File: src/rtl/shift_min_sequencer.sv
// shift_min_sequencer
// -------------------
// Reduces NUM_CAND shift-table candidates for one text window to their
// unsigned minimum. The result is held until the consumer takes it. A zero
// result raises out_match, which tells downstream that a candidate match
// needs verification.
//
// Optional feature: define SHIFT_MIN_EARLY_EXIT_EN to enable early exit. When
// a candidate of 0 is accepted, the window closes at once with a result of 0.
// The remaining candidates are not consumed, and upstream discards them.
// In the default build (macro undefined), every window consumes exactly
// NUM_CAND candidates.
//
// Handshakes: a transfer happens on a rising edge where valid and ready are
// both high. in_valid/in_ready carries candidates into the sequencer, and
// out_valid/out_ready carries the window minimum out of it. in_ready and
// out_valid are registered and do not depend on in_valid or out_ready in the
// same cycle.
//
// Ports
//   clk          rising-edge clock
//   rst          synchronous, active-high reset
//   start        pulse that opens a window (honoured in IDLE, or in HOLD
//                together with out_ready)
//   in_valid     in_shift carries a candidate
//   in_ready     sequencer accepts a candidate this cycle (COLLECT)
//   in_shift     candidate shift value, WIDTH bits
//   out_valid    out_shift holds the window minimum (HOLD)
//   out_ready    consumer takes the result
//   out_shift    registered window minimum, WIDTH bits
//   out_match    out_shift == 0, decoded from the registered value only
//   busy         high in any state other than IDLE
//   o_dbg_state  current FSM state: 0 IDLE, 1 COLLECT, 2 HOLD
module shift_min_sequencer #(
  parameter int WIDTH    = 8,
  parameter int NUM_CAND = 4
) (
  input  logic             clk,
  input  logic             rst,
  input  logic             start,
  input  logic             in_valid,
  output logic             in_ready,
  input  logic [WIDTH-1:0] in_shift,
  output logic             out_valid,
  input  logic             out_ready,
  output logic [WIDTH-1:0] out_shift,
  output logic             out_match,
  output logic             busy,
  output logic [1:0]       o_dbg_state
);

  // The counter holds 0..NUM_CAND, so it never wraps.
  localparam int CNT_W = $clog2(NUM_CAND + 1);
  localparam logic [CNT_W-1:0] LAST_IDX = CNT_W'(NUM_CAND - 1);

  typedef enum logic [1:0] {
    S_IDLE    = 2'd0,
    S_COLLECT = 2'd1,
    S_HOLD    = 2'd2
  } state_t;

  state_t           r_state;
  logic [WIDTH-1:0] r_acc;
  logic [CNT_W-1:0] r_cnt;
  logic [WIDTH-1:0] r_out_shift;
  logic             r_out_valid;
  logic             r_in_ready;
  logic             r_busy;

  logic [WIDTH-1:0] w_min;
  logic             w_early;
  logic             w_close;

  // Running minimum that includes the candidate on the bus this cycle.
  assign w_min = (in_shift < r_acc) ? in_shift : r_acc;

`ifdef SHIFT_MIN_EARLY_EXIT_EN
  // A zero cannot be beaten, so the window may close immediately.
  assign w_early = (in_shift == '0);
`else
  assign w_early = 1'b0;
`endif

  // The candidate accepted this cycle is the last one for the window.
  assign w_close = (r_cnt == LAST_IDX) || w_early;

  always_ff @(posedge clk) begin
    if (rst) begin
      r_state     <= S_IDLE;
      r_acc       <= '1;
      r_cnt       <= '0;
      r_out_shift <= '0;
      r_out_valid <= 1'b0;
      r_in_ready  <= 1'b0;
      r_busy      <= 1'b0;
    end else begin
      case (r_state)
        S_IDLE: begin
          if (start) begin
            r_state    <= S_COLLECT;
            r_acc      <= '1;
            r_cnt      <= '0;
            r_in_ready <= 1'b1;
            r_busy     <= 1'b1;
          end
        end

        S_COLLECT: begin
          // start is deliberately ignored while collecting.
          if (in_valid) begin
            r_acc <= w_min;
            r_cnt <= r_cnt + 1'b1;
            if (w_close) begin
              r_state     <= S_HOLD;
              r_out_shift <= w_min;
              r_out_valid <= 1'b1;
              r_in_ready  <= 1'b0;
            end
          end
        end

        S_HOLD: begin
          // out_shift stays frozen until the consumer takes it.
          if (out_ready) begin
            r_out_valid <= 1'b0;
            if (start) begin
              // Back-to-back window: no IDLE bubble.
              r_state    <= S_COLLECT;
              r_acc      <= '1;
              r_cnt      <= '0;
              r_in_ready <= 1'b1;
            end else begin
              r_state <= S_IDLE;
              r_busy  <= 1'b0;
            end
          end
        end

        default: begin
          r_state     <= S_IDLE;
          r_out_valid <= 1'b0;
          r_in_ready  <= 1'b0;
          r_busy      <= 1'b0;
        end
      endcase
    end
  end

  assign in_ready    = r_in_ready;
  assign out_valid   = r_out_valid;
  assign out_shift   = r_out_shift;
  // Decoded from the register only, so there is no path from in_shift.
  assign out_match   = (r_out_shift == '0);
  assign busy        = r_busy;
  assign o_dbg_state = r_state;

endmodule

File: config.mk
export PLATFORM = asap7
export DESIGN_NAME = shift_min_sequencer
export DESIGN_NICKNAME = d
export VERILOG_FILES = /design/src/rtl/shift_min_sequencer.sv
export SDC_FILE = /design/constraint.sdc
export NUM_CORES = 1
export LEC_CHECK = 0
export ABC_AREA = 1
export ABC_CLOCK_PERIOD_IN_PS = 435
export CAP_MARGIN = 20
export CELL_PAD_IN_SITES_DETAIL_PLACEMENT = 1
export CELL_PAD_IN_SITES_GLOBAL_PLACEMENT = 2
export CORE_MARGIN = 2.5
export CORE_UTILIZATION = 43
export CORNER = BC
export CTS_CLUSTER_DIAMETER = 25
export DETAILED_ROUTE_END_ITERATION = 12
export DONT_BUFFER_PORTS = 1
export PLACE_DENSITY_LB_ADDON = 0.1
export SYNTH_ARGS = -nofsm -noshare
export SYNTH_HDL_FRONTEND = slang
export SYNTH_SLANG_ARGS = --single-unit
File: constraint.sdc
# times in ps, capacitances in fF
create_clock -name clk -period 435 [get_ports clk]
set_input_delay 43.5 -clock clk [delete_from_list [all_inputs] [get_ports clk]]
set_output_delay 43.5 -clock clk [all_outputs]
set_load 2 [all_outputs]
[Word level (Yosys, flattened, before mapping)]
Cells that the tools add are included.
Storage, ports and cells
  flip-flop bits (word level): 24
  output and inout port bits: 14
  logic and storage cells: 56
Cells by class
  add/subtract/negate cells: 1
  magnitude comparators: 1
  equal/unequal tests: 8
  multiplexer cells: 28
  bitwise operators: 2
  reduce and logical (&&, ||, !) cells: 9
Operators by type and width (count)
  $mux W8: 4
  $pmux W8 S3: 1
  $reduce_and A4 Y1: 3
  $mux W1: 11
  $ne A2 B2 Y1 const B: 5
  $mux W3: 3
  $pmux W1 S3: 3
  $pmux W3 S3: 1
  $reduce_and A3 Y1: 3
  $logic_not A8 Y1: 1
  $lt A8 B8 Y1: 1
  $mux W2: 4
  $pmux W2 S3: 1
  $add A3 B1 Y3 const B: 1
  $eq A3 B2 Y1 const B: 1
  $reduce_bool A3 Y1: 1
  $eq A2 B1 Y1 const B: 1
  $eq A2 B2 Y1 const B: 1
  $logic_not A2 Y1: 1
  $not A1 Y1: 2

[Depth between registers and ports, before layout]
Gate-level depths: netlist of run 1.
  depth in word-level cells: 4
  depth in mapped cells: 9
  mapped depth without buffers: 8

[Worst setup path after synthesis of run 1]
OpenSTA, ideal clock, no wires.
  path type: reg2reg
  start: register r_acc[6]
  end: register r_acc[0]
  library setup time: 14.7 ps
  arrival time: 184.0 ps
  required time: 420.3 ps
  setup slack: 236.3 ps
  cell stages (with the launch flop): 9
  buffers on the path: 0
  clock period less this slack: 198.7 ps
  cells stage by stage: DFFHQNx1 XOR2x2 INVx2 NOR2x2 AOI21x1 INVx5 OAI21x1 AOI21x1 OAI21x1
On the way
  word-level cells in the longest chain between the ends: 4
RTL lines
  start: declaration: RTL line 63  | logic [WIDTH-1:0] r_acc;
  start signal: assignment: RTL line 111  | r_acc <= w_min;
  $lt A8 B8 Y1: RTL line 75  | assign w_min = (in_shift < r_acc) ? in_shift : r_acc;
  $mux W8: RTL line 75
  $mux W8: RTL line 110  | if (in_valid) begin
  $pmux W8 S3: RTL line 97  | case (r_state)
Every way passes these cells. The select of a mux whose other input is x is not followed.
A chain may end at the register's enable or synchronous reset.

[Final worst setup path of run 1]
  start: register r_state[1], in the netlist o_dbg_state[1]
  end: register r_cnt[1]
On the way
  word-level cells in the longest chain between the ends: 3
  elaborated cells between the ends (all ways): 8
  those cells by class: 4 x eq/ne; 1 x mux; 3 x reduce/logical
RTL lines
  start: declaration: RTL line 62  | state_t r_state;
  start signal: assignment: RTL line 89  | r_state <= S_IDLE;
  start signal: assignment: RTL line 100  | r_state <= S_COLLECT;
  start signal: assignment: RTL line 114  | r_state <= S_HOLD;
  $eq A2 B2 Y1 (tied with other cells): RTL line 97
  $ne A2 B2 Y1 (no source line) / $reduce_bool A3 Y1 (equally long branches)
  $reduce_and A3 Y1 (no source line)
  end signal: assignment: RTL line 112  | r_cnt <= r_cnt + 1'b1;
  end: declaration: RTL line 64  | logic [CNT_W-1:0] r_cnt;
Parallel ways exist; a longest one is shown, timed or not.

==> results of run 1 <==
[layer usage]
layer | vias to the layer above | global-route usage, %
M7 | - | 0
M6 | 0 | 0
M5 | 0 | 1.237
M4 | 18 | 2.106
M3 | 38 | 8.060
M2 | 821 | 7.340
M1 | 625 | -
[registers in the layout, indices dropped and copies added, names as in the netlist]
name	cells
o_dbg_state	2
out_shift	8
r_acc	8
out_valid	1
in_ready	1
busy	1
r_cnt	3
[kinds of logic (layout without fill, tap and decap cells)]
group | Yosys count | count (layout) | share of synthesized area, %
buffers and inverters | 40 | 39 | 8.994
xor gates and xnor gates | 8 | 8 | 5.535
DFF | 24 | 24 | 30.19
and+or+nand+nor | 52 | 52 | 22.58
AOI/OAI and AO/OA | 70 | 70 | 32.70
[stage by stage]
| step | worst slack [ps] | cells |
|---|---|---|
| after CTS | 197.7 | 245 |
| after detailed placement | 197.2 | 240 |
| final | 201.4 | 245 |
| after global routing | 188.1 | 245 |
| after floorplan | 236.3 | 194 |
| after global placement | 203.7 | 240 |
[worst reg2reg max path: stages (launching register included)]
cell and delay, ps:
DFFHQNx1_ASAP7_75t_R 47, INVx2_ASAP7_75t_R 16, NOR2x1_ASAP7_75t_R 14, INVx1_ASAP7_75t_R 43, OA21x2_ASAP7_75t_R 30, OA21x2_ASAP7_75t_R 30
INVx4_ASAP7_75t_R 18, OA21x2_ASAP7_75t_R 22, NOR2x1_ASAP7_75t_R 7
[repair_timing]
item | CTS | global route
hold buffers | 1 | 0
endpoints found under the hold margin | 1 | 0
endpoints found under the setup margin | 0 | 0
resized for setup | 0 | 0
[Yosys cell counts]
| master | n |
|---|---|
| NAND2x1_ASAP7_75t_R | 23 |
| OA211x2_ASAP7_75t_R | 1 |
| INVx1_ASAP7_75t_R | 29 |
| OA21x2_ASAP7_75t_R | 18 |
| BUFx2_ASAP7_75t_R | 5 |
| AND3x1_ASAP7_75t_R | 2 |
| INVx2_ASAP7_75t_R | 3 |
| BUFx3_ASAP7_75t_R | 1 |
| NOR2x2_ASAP7_75t_R | 1 |
| NAND3x1_ASAP7_75t_R | 8 |
| AO21x1_ASAP7_75t_R | 11 |
| AND2x2_ASAP7_75t_R | 3 |
| INVx5_ASAP7_75t_R | 1 |
| AOI21x1_ASAP7_75t_R | 19 |
| DFFHQNx1_ASAP7_75t_R | 24 |
| AND5x1_ASAP7_75t_R | 1 |
| XOR2x2_ASAP7_75t_R | 5 |
| INVx4_ASAP7_75t_R | 1 |
| AND4x1_ASAP7_75t_R | 1 |
| OAI21x1_ASAP7_75t_R | 21 |
| XNOR2x2_ASAP7_75t_R | 3 |
| NOR2x1_ASAP7_75t_R | 13 |
[report_power, final]
group,switching (µW),internal (µW)
combinational,46.5,32.2
clock,26.7,10.8
sequential,8.92,92.5
total,82.2,136
[final cells by class]
type                            instances  area, µm²
Fill cell                             387      26.56
Inverter                               34      1.633
Tap cell                               52      1.516
Sequential cell                        24      6.998
Clock inverter                          1    0.07290
Clock buffer                            3     0.2187
Timing Repair Buffer                    1    0.07290
Multi-Input combinational cell        130      14.10
[cell usage in the layout (no fill, tap or decap), drive strengths merged, types with 2 or more instances in the layout]
cell type	instances
INV	35
DFFHQN	24
NAND2	23
OAI21	21
AOI21	19
OA21	18
NOR2	14
AO21	11
NAND3	8
XOR2	5
BUF	4
AND2	3
XNOR2	3
AND3	2
[final timing paths]
| check | from | endpoint | slack, ps | cells after the start |
|---|---|---|---|---|
| setup / recovery | o_dbg_state[1] | r_cnt[1] | 201 | 8 |
| hold / removal | rst | out_shift[0] | 7 | 2 |
| setup reg to reg | o_dbg_state[1] | r_cnt[1] | 201 | 8 |
| hold reg to reg | r_cnt[2] | r_cnt[2] | 37 | 1 |
==> results.md, run 1 <==
### Setup path
* Crit path top cell by count: OA21x2_ASAP7_75t_R
* Setup Crit Path Kind: reg -> reg
* Setup crit end kind: flop
* largest fanout of any net on the critical path: 11
* cells along the critical path: INVx2 > NOR2x1 > INVx1 > OA21x2 > OA21x2 > INVx4 > OA21x2 > NOR2x1
* cell with the largest stage delay on the worst path: DFFHQNx1_ASAP7_75t_R
* endpoint required time on the critical path: 465 ps
* Worst setup SP type: flop
* arrival time worst endpoint: 263 ps
* combined buffer and inverter count along the critical path: 3
* CP peak stage delay: 47 ps
* kind of cell with the highest combined delay on the critical path: compound AO/OA/AOI/OAI gates

### Timing
* unrepaired setup endpoints after global routing: false
* Fin. Hold Viols: 0
* share of the cycle needed by the critical path after routing: 53.71%
* Final Max Tran Viols: 0
* final clock skew: 3.604 ps
* Slew HR: 72.35%
* min Tclk post-route: 233.6 ps
* tightest hold margin: 7.226 ps
* final setup TNS: 0 ps
* transition time at the pin with the least slew margin: 88.47 ps
* setup violators final: 0
* fmax: 4280 MHz

### Detailed routing
* final routed wirelength across all metal layers: 465 µm
* M3 WL post-DR: 229 µm
* total length of routed M4 wires: 39 µm
* via count: 1,502
* number of vias per cell after detailed routing: 6.131
* drt drc: 0
* number of routed nets with antenna violations: 0
* average detailed-routed wire length per instance: 1.898 µm
* 1st-pass router iterations: 2
* post-route M2 wirelength: 172 µm
* number of DRC markers in iteration 0: 32
* Highest Signal Layer: M5

### Clock tree
* TritonCTS Buffers: 3
* number of levels in the clock H-tree: 1
* clock sink count: 24
* clock tree from TritonCTS: built
* number of setup buffers added after CTS: 0
* CTS clock-pin slew for the worst setup and hold paths: 32 ps
* buffers from clock root to sink, at most: 2
* CTS Root Buffer Type: BUFx2_ASAP7_75t_R
* clock insertion delay at the later pin of the skew report: 37 ps

### Yosys
* warnings from Yosys: 1
* area share of the largest cell type after synthesis: 30.19%
* count of unique library cells instantiated by Yosys: 22
* post-synthesis net count: 207
* largest cells by area after synthesis: DFFHQNx1_ASAP7_75t_R, OAI21x1_ASAP7_75t_R, AOI21x1_ASAP7_75t_R, NAND2x1_ASAP7_75t_R, OA21x2_ASAP7_75t_R
* Post-Syn Area per Cell: 0.1195 µm²
* post-synthesis cell area: 23.18 µm²
* part of the Yosys area used for sequential elements: 30.19%
* Synth Instances: 194
* leading area contributor after synthesis: DFFHQNx1_ASAP7_75t_R
* Synth Register Bits: 24

### Global routing
* via count of the first global-routing pass: 1,586
* first-pass GRT wire length: 768 µm
* Tot GR Track Use: 3.868%
* global route overflow: 0
* largest net degree at the start of global routing: 15

### Status
* run status: finished, final reports clean

### Place
* routability cong.: 0.5367
* half-perimeter wire length of the detailed placement result: 393.4 µm
* Buffers on Ports: 0
* Placed Area: 24.25 µm²

### Floorplanning
* Die Y-Extent: 12.34 µm
* Die Outline Area: 152.3 µm²
* Core Rows: 26
* starting utilization of the core area: 45.30%
* core region area: 51.18 µm²
* floorplan die width: 12.34 µm
* io pins: 27

### Pwr
* maximum VDD drop: 1.765 mV
* Pwr Total: 217.7 µW
* Cell Pwr Density: 8847 nW/µm²
* Leak: 0.01430 µW

### Final layout
* utilization after layout: 48.09%
* ratio of cells with drive above 1 in the final layout: 21.24%
* Final Instance Area: 24.61 µm²
* Total Nets Final: 207
* diode insertion count for antenna repair: 0
* Area growth, synth to finish: 6.164%

### Job
* Max Cap Viol: 0

### Hold path
* Hold Crit Class: in -> reg

(Power assumes the default switching activity.)
==> inputs of run 2 (changes only) <==
ABC_CLOCK_PERIOD_IN_PS = 205   (was 435)
CORE_UTILIZATION = 36   (was 43)
clock period = 205 ps   (was 435 ps; I/O delays follow)
==> results.md, run 2 (synthesis results as in run 1) <==
### Clock tree
* CTS Root Buffer Type: BUFx2_ASAP7_75t_R, unchanged
* clock tree from TritonCTS: built, unchanged
* clock sink count: 24, unchanged
* buffers from clock root to sink, at most: 2, unchanged
* TritonCTS Buffers: 3, unchanged
* number of levels in the clock H-tree: 1, unchanged
* clock insertion delay at the later pin of the skew report: 38 ps, was 37 ps
* CTS clock-pin slew for the worst setup and hold paths: 34 ps, was 32 ps

### Detailed routing
* average detailed-routed wire length per instance: 1.898 µm, about the same
* 1st-pass router iterations: 3, was 2
* post-route M2 wirelength: 183 µm, was 172 µm
* M3 WL post-DR: 259 µm, was 229 µm
* drt drc: 0, unchanged
* number of vias per cell after detailed routing: 5.977, was 6.131
* number of routed nets with antenna violations: 0, unchanged
* via count: 1,578, was 1,502
* final routed wirelength across all metal layers: 501 µm, was 465 µm
* total length of routed M4 wires: 34 µm, was 39 µm
* number of DRC markers in iteration 0: 16, was 32

### Setup path
* CP peak stage delay: 55 ps, was 47 ps
* number of cells on the worst reg-to-reg path: 8, unchanged
* origin of the critical flop-to-flop path: r_acc[4], was o_dbg_state[1]
* arrival time worst endpoint: 221 ps, was 263 ps
* endpoint required time on the critical path: 232 ps, was 465 ps
* Worst setup SP type: flop, unchanged
* crit path launch: r_acc[4], was o_dbg_state[1]
* Setup Crit Path Kind: reg -> reg, unchanged
* cell with the largest stage delay on the worst path: DFFHQNx1_ASAP7_75t_R, unchanged
* Critical path destination: r_acc[1], was r_cnt[1]
* largest fanout of any net on the critical path: 7, was 11
* Setup crit end kind: flop, unchanged
* Worst R2R Setup Slack: 11 ps, was 201 ps
* cells along the critical path: XOR2x2 > NAND2x1 > INVx1 > NAND2x1 > NOR2x1 > OAI21x1 > AOI21x1 > OAI21x1, was INVx2 > NOR2x1 > INVx1 > OA21x2 > OA21x2 > INVx4 > OA21x2 > NOR2x1
* reg2reg end: r_acc[1], was r_cnt[1]

### Timing
* Slew HR: 72.70%, was 72.35%
* setup violators final: 0, unchanged
* min Tclk post-route: 193.7 ps, was 233.6 ps
* Final Max Tran Viols: 0, unchanged
* final setup TNS: 0 ps, unchanged
* final worst slack: 11.30 ps, was 201.4 ps
* unrepaired setup endpoints after global routing: false, unchanged
* final clock skew: 3.300 ps, was 3.604 ps
* transition time at the pin with the least slew margin: 87.35 ps, was 88.47 ps
* share of the cycle needed by the critical path after routing: 94.49%, was 53.71%
* Fin. Hold Viols: 0, unchanged
* fmax: 5163 MHz, was 4280 MHz

### Job
* Max Cap Viol: 0, unchanged

### Floorplanning
* Die Outline Area: 169.6 µm², was 152.3 µm²
* io pins: 27, unchanged
* Core Rows: 28, was 26
* Die Y-Extent: 13.02 µm, was 12.34 µm
* starting utilization of the core area: 38.63%, was 45.30%
* floorplan die width: 13.02 µm, was 12.34 µm
* core region area: 60.01 µm², was 51.18 µm²

### Hold path
* Hold Crit Class: in -> reg, unchanged

### Final layout
* ratio of cells with drive above 1 in the final layout: 27.40%, was 21.24%
* most common cell after layout, fill and taps aside: INVx1_ASAP7_75t_R, unchanged
* utilization after layout: 43.32%, was 48.09%
* fin cells: 264, was 245
* Area growth, synth to finish: 12.14%, was 6.164%
* Total Nets Final: 222, was 207
* most frequent cells in the layout: INVx1_ASAP7_75t_R, NAND2x1_ASAP7_75t_R, DFFHQNx1_ASAP7_75t_R, OAI21x1_ASAP7_75t_R, AOI21x1_ASAP7_75t_R, was INVx1_ASAP7_75t_R, DFFHQNx1_ASAP7_75t_R, NAND2x1_ASAP7_75t_R, OAI21x1_ASAP7_75t_R, AOI21x1_ASAP7_75t_R
* Final Instance Area: 26.00 µm², was 24.61 µm²
* diode insertion count for antenna repair: 0, unchanged

### Pwr
* maximum VDD drop: 3.296 mV, was 1.765 mV
* Cell Pwr Density: 18,510 nW/µm², was 8847 nW/µm²
* Leak: 0.01547 µW, was 0.01430 µW

### Status
* run status: finished, final reports clean, unchanged

### Place
* half-perimeter wire length of the detailed placement result: 403.9 µm, was 393.4 µm
* Buffers on Ports: 0, unchanged
* routability cong.: 0.5110, was 0.5367
* number of instances in the placed design: 250, was 240
* Placed Area: 24.95 µm², was 24.25 µm²
* worst slack, placed: 8.222 ps, was 197.2 ps

### Global routing
* global route overflow: 0, unchanged
* via count of the first global-routing pass: 1,645, was 1,586
* Tot GR Track Use: 3.730%, was 3.868%
* largest net degree at the start of global routing: 15, unchanged
* first-pass GRT wire length: 818 µm, was 768 µm

-- run 2: cell types whose count changed in the layout (fill, tap and decap cells not counted), sizes merged --
| cell | change |
|---|---|
| BUF | +15 |
-- run 2: cell type report --
cell class | count | area (µm²)
Clock buffer | 3 | 0.2187
Clock inverter | 1 | 0.07290
Fill cell | 432 | 34.02
Inverter | 34 | 1.633
Multi-Input combinational cell | 130 | 14.10
Sequential cell | 24 | 7.013
Tap cell | 56 | 1.633
Timing Repair Buffer | 16 | 1.327
-- run 2: worst max-delay path: cells and delay by family, from the launching register on --
kind            cells  cell delay (ps)
buf+inv             1                8
simple gates        3               47
flops               1               55
xor+xnor            1               28
compound gates      3               43
-- run 2: power by group --
group	total [µW]	internal, µW	switching (µW)
clock network	83.9	23.1	60.8
logic	185	79.0	106
registers	213	197	15.9
total	481	299	182
-- run 2: how the worst min path moves through the flow --
stage                startpoint              to  slack, ps  depth (start not counted)
floorplan              r_cnt[2]        r_cnt[2]         34                          1
global route        in_shift[4]        r_acc[4]        0.4                          4
detailed placement          rst  o_dbg_state[1]         17                          1
global placement            rst  o_dbg_state[1]         17                          1
CTS                 in_shift[4]    out_shift[4]        0.4                          4
finish              in_shift[4]    out_shift[4]          1                          4
-- run 2: repair_timing --
| item | in CTS | in global routing |
|---|---|---|
| gates resized for setup | 0 | 1 |
| hold buffers | 9 | 0 |
| setup buffers | 0 | 1 |
| endpoints found under the hold margin | 17 | 0 |
| setup endpoints to repair | 0 | 3 |
-- run 2: metrics by stage --
step	total power [µW]	hold slack (ps)
final	481.2	1.240
after global routing	499.8	0.4164
after CTS	484.9	0.4223
after detailed placement	399.9	16.92
after global placement	398.4	16.91
after floorplan	379.3	34.04
-- run 2: per-layer routing --
layer / up-vias / track usage (%) / part of all wire, %
M1: 655 / - / -
M2: 848 / 7.209 / 37
M3: 54 / 8.239 / 52
M4: 21 / 1.406 / 6.8
M5: 0 / 1.044 / 4.8
M6: 0 / 0 / 0
M7: - / 0 / 0
==> inputs of run 3 (changes only) <==
CORE_ASPECT_RATIO = 0.9   (was default)
==> results.md, run 3 (synthesis results as in run 1) <==
### Floorplanning
* Die Y-Extent: 12.61 µm, was 13.02 µm
* Core Rows: 27, was 28
* core region area: 61.02 µm², was 60.01 µm²
* floorplan die width: 13.46 µm, was 13.02 µm
* Die Outline Area: 169.7 µm², was 169.6 µm²
* starting utilization of the core area: 37.99%, was 38.63%
* io pins: 27, unchanged

### Detailed routing
* number of vias per cell after detailed routing: 6.055, was 5.977
* final routed wirelength across all metal layers: 474 µm, was 501 µm
* 1st-pass router iterations: 4, was 3
* number of DRC markers in iteration 0: 12, was 16
* via count: 1,544, was 1,578
* number of routed nets with antenna violations: 0, unchanged
* drt drc: 0, unchanged
* average detailed-routed wire length per instance: 1.859 µm, was 1.898 µm

### Pwr
* maximum VDD drop: 3.478 mV, was 3.296 mV
* Pwr Total: 464.8 µW, was 481.2 µW
* share of total power in combinational logic: 38.7%, was 38.4%
* Sw Pwr: 171.9 µW, was 182.3 µW
* switching share of power: 36.99%, was 37.89%
* Leak: 0.01534 µW, was 0.01547 µW
* internal power: 292.8 µW, was 298.9 µW
* Cell Pwr Density: 18,250 nW/µm², was 18,510 nW/µm²
* clock share of power: 15.4%, was 17.4%
* register share of total power: 45.9%, was 44.2%

### Setup path
* Setup Crit Path Kind: reg -> reg, unchanged
* arrival time worst endpoint: 217 ps, was 221 ps
* cells along the critical path: XOR2x2 > NAND2x1 > INVx1 > NAND2x1 > NOR2x1 > OAI21x1 > AOI21x1 > OAI21x1, unchanged
* combined buffer and inverter count along the critical path: 1, unchanged
* Worst R2R Setup Slack: 14 ps, was 11 ps
* origin of the critical flop-to-flop path: r_acc[5], was r_acc[4]
* endpoint required time on the critical path: 231 ps, was 232 ps
* kind of cell with the highest combined delay on the critical path: flip-flops, unchanged
* reg2reg end: r_acc[3], was r_acc[1]
* crit path launch: r_acc[5], was r_acc[4]
* Setup crit end kind: flop, unchanged
* cell with the largest stage delay on the worst path: DFFHQNx1_ASAP7_75t_R, unchanged
* number of cells on the worst reg-to-reg path: 8, unchanged
* Worst setup SP type: flop, unchanged
* largest fanout of any net on the critical path: 7, unchanged
* CP peak stage delay: 52 ps, was 55 ps

### Clock tree
* clock sink count: 24, unchanged
* CTS clock-pin slew for the worst setup and hold paths: 29 ps, was 34 ps
* clock tree from TritonCTS: built, unchanged
* clock insertion delay at the later pin of the skew report: 36 ps, was 38 ps
* TritonCTS Buffers: 3, unchanged
* hold buffer count at cts: 3, was 9
* buffers from clock root to sink, at most: 2, unchanged
* CTS Root Buffer Type: BUFx2_ASAP7_75t_R, unchanged
* post-CTS resize count: 0, unchanged
* number of setup buffers added after CTS: 0, unchanged
* number of levels in the clock H-tree: 1, unchanged

### Final layout
* most frequent cells in the layout: INVx1_ASAP7_75t_R, DFFHQNx1_ASAP7_75t_R, NAND2x1_ASAP7_75t_R, OAI21x1_ASAP7_75t_R, AOI21x1_ASAP7_75t_R, was INVx1_ASAP7_75t_R, NAND2x1_ASAP7_75t_R, DFFHQNx1_ASAP7_75t_R, OAI21x1_ASAP7_75t_R, AOI21x1_ASAP7_75t_R
* most common cell after layout, fill and taps aside: INVx1_ASAP7_75t_R, unchanged
* Final Instance Area: 25.47 µm², was 26.00 µm²
* Total Nets Final: 216, was 222
* ratio of cells with drive above 1 in the final layout: 24.38%, was 27.40%
* utilization after layout: 41.74%, was 43.32%
* Area growth, synth to finish: 9.875%, was 12.14%
* diode insertion count for antenna repair: 0, unchanged
* fin cells: 255, was 264

### Timing
* Final Max Tran Viols: 0, unchanged
* transition time at the pin with the least slew margin: 78.52 ps, was 87.35 ps
* min Tclk post-route: 191.1 ps, was 193.7 ps
* setup violators final: 0, unchanged
* unrepaired setup endpoints after global routing: false, unchanged
* Slew HR: 75.46%, was 72.70%
* Fin. Hold Viols: 0, unchanged
* final setup TNS: 0 ps, unchanged
* fmax: 5232 MHz, was 5163 MHz
* final clock skew: 3.549 ps, was 3.300 ps
* share of the cycle needed by the critical path after routing: 93.23%, was 94.49%

### Hold path
* instance count along the most critical hold path: 4, unchanged
* hold_sp: in_shift[6], was in_shift[4]
* Hold Crit Class: in -> reg, unchanged
* worst-case hold path end point: r_acc[6], was out_shift[4]

### Status
* run status: finished, final reports clean, unchanged

### Global routing
* Tot GR Track Use: 3.516%, was 3.730%
* first-pass GRT wire length: 772 µm, was 818 µm
* via count of the first global-routing pass: 1,573, was 1,645
* largest net degree at the start of global routing: 14, was 15
* global route overflow: 0, unchanged

### Place
* Buffers on Ports: 0, unchanged
* number of instances in the placed design: 249, was 250
* Placed Area: 25.03 µm², was 24.95 µm²
* half-perimeter wire length of the detailed placement result: 403.3 µm, was 403.9 µm
* routability cong.: 0.5315, was 0.5110

### Job
* Max Cap Viol: 0, unchanged

[run 3: cell types whose count changed in the layout (fill, tap and decap cells not counted), sizes merged]
cell  before  now
INV       35   34
BUF       19   13
[run 3: through the flow]
stage / setup WS (ps) / hold WS, ps
6_report: 13.88 / 1.930
2_1_floorplan: 6.328 / 34.04
3_5_place_dp: 14.80 / 17.39
4_1_cts: 12.53 / 1.425
3_3_place_gp: 15.37 / 17.03
5_1_grt: 6.361 / 2.394
[run 3: power groups by stage]
stage | Clock [µW] | Sequential, µW | Combinational (µW)
after floorplan | 0 | 218 | 161
after global placement | 0 | 221 | 178
after detailed placement | 0 | 221 | 180
after CTS | 74.0 | 214 | 182
after global routing | 77.5 | 215 | 190
final | 71.4 | 213 | 180
[run 3: layout make-up]
type | instances | area [µm²]
Fill cell | 411 | 35.55
Clock buffer | 3 | 0.2187
Inverter | 34 | 1.633
Timing Repair Buffer | 10 | 0.9477
Multi-Input combinational cell | 130 | 14.10
Sequential cell | 24 | 6.998
Tap cell | 54 | 1.575
[run 3: worst max path at each step]
| stage | endpoint | slack (ps) | cells past startpoint |
|---|---|---|---|
| 6_report | r_acc[3] | 14 | 8 |
| 5_1_grt | r_acc[3] | 6 | 8 |
| 4_1_cts | r_acc[1] | 13 | 8 |
| 3_5_place_dp | out_shift[6] | 15 | 8 |
| 3_3_place_gp | out_shift[6] | 15 | 8 |
| 2_1_floorplan | r_acc[0] | 6 | 8 |
[run 3: worst register-to-register path, delay by kind of cell, from the launching register on]
family | cells | stage delay (ps)
AOI/OAI and AO/OA | 3 | 44
xor gates and xnor gates | 1 | 27
buffers and inverters | 1 | 8
DFF | 1 | 52
and+or+nand+nor | 3 | 49
[run 3: routing by layer]
layer	global-route usage (%)	vias to the layer above	wire, µm
M3	7.305	54	232
M6	0	0	0
M7	0	-	0
M1	-	642	-
M5	1.336	0	30
M2	6.548	826	177
M4	1.851	22	34
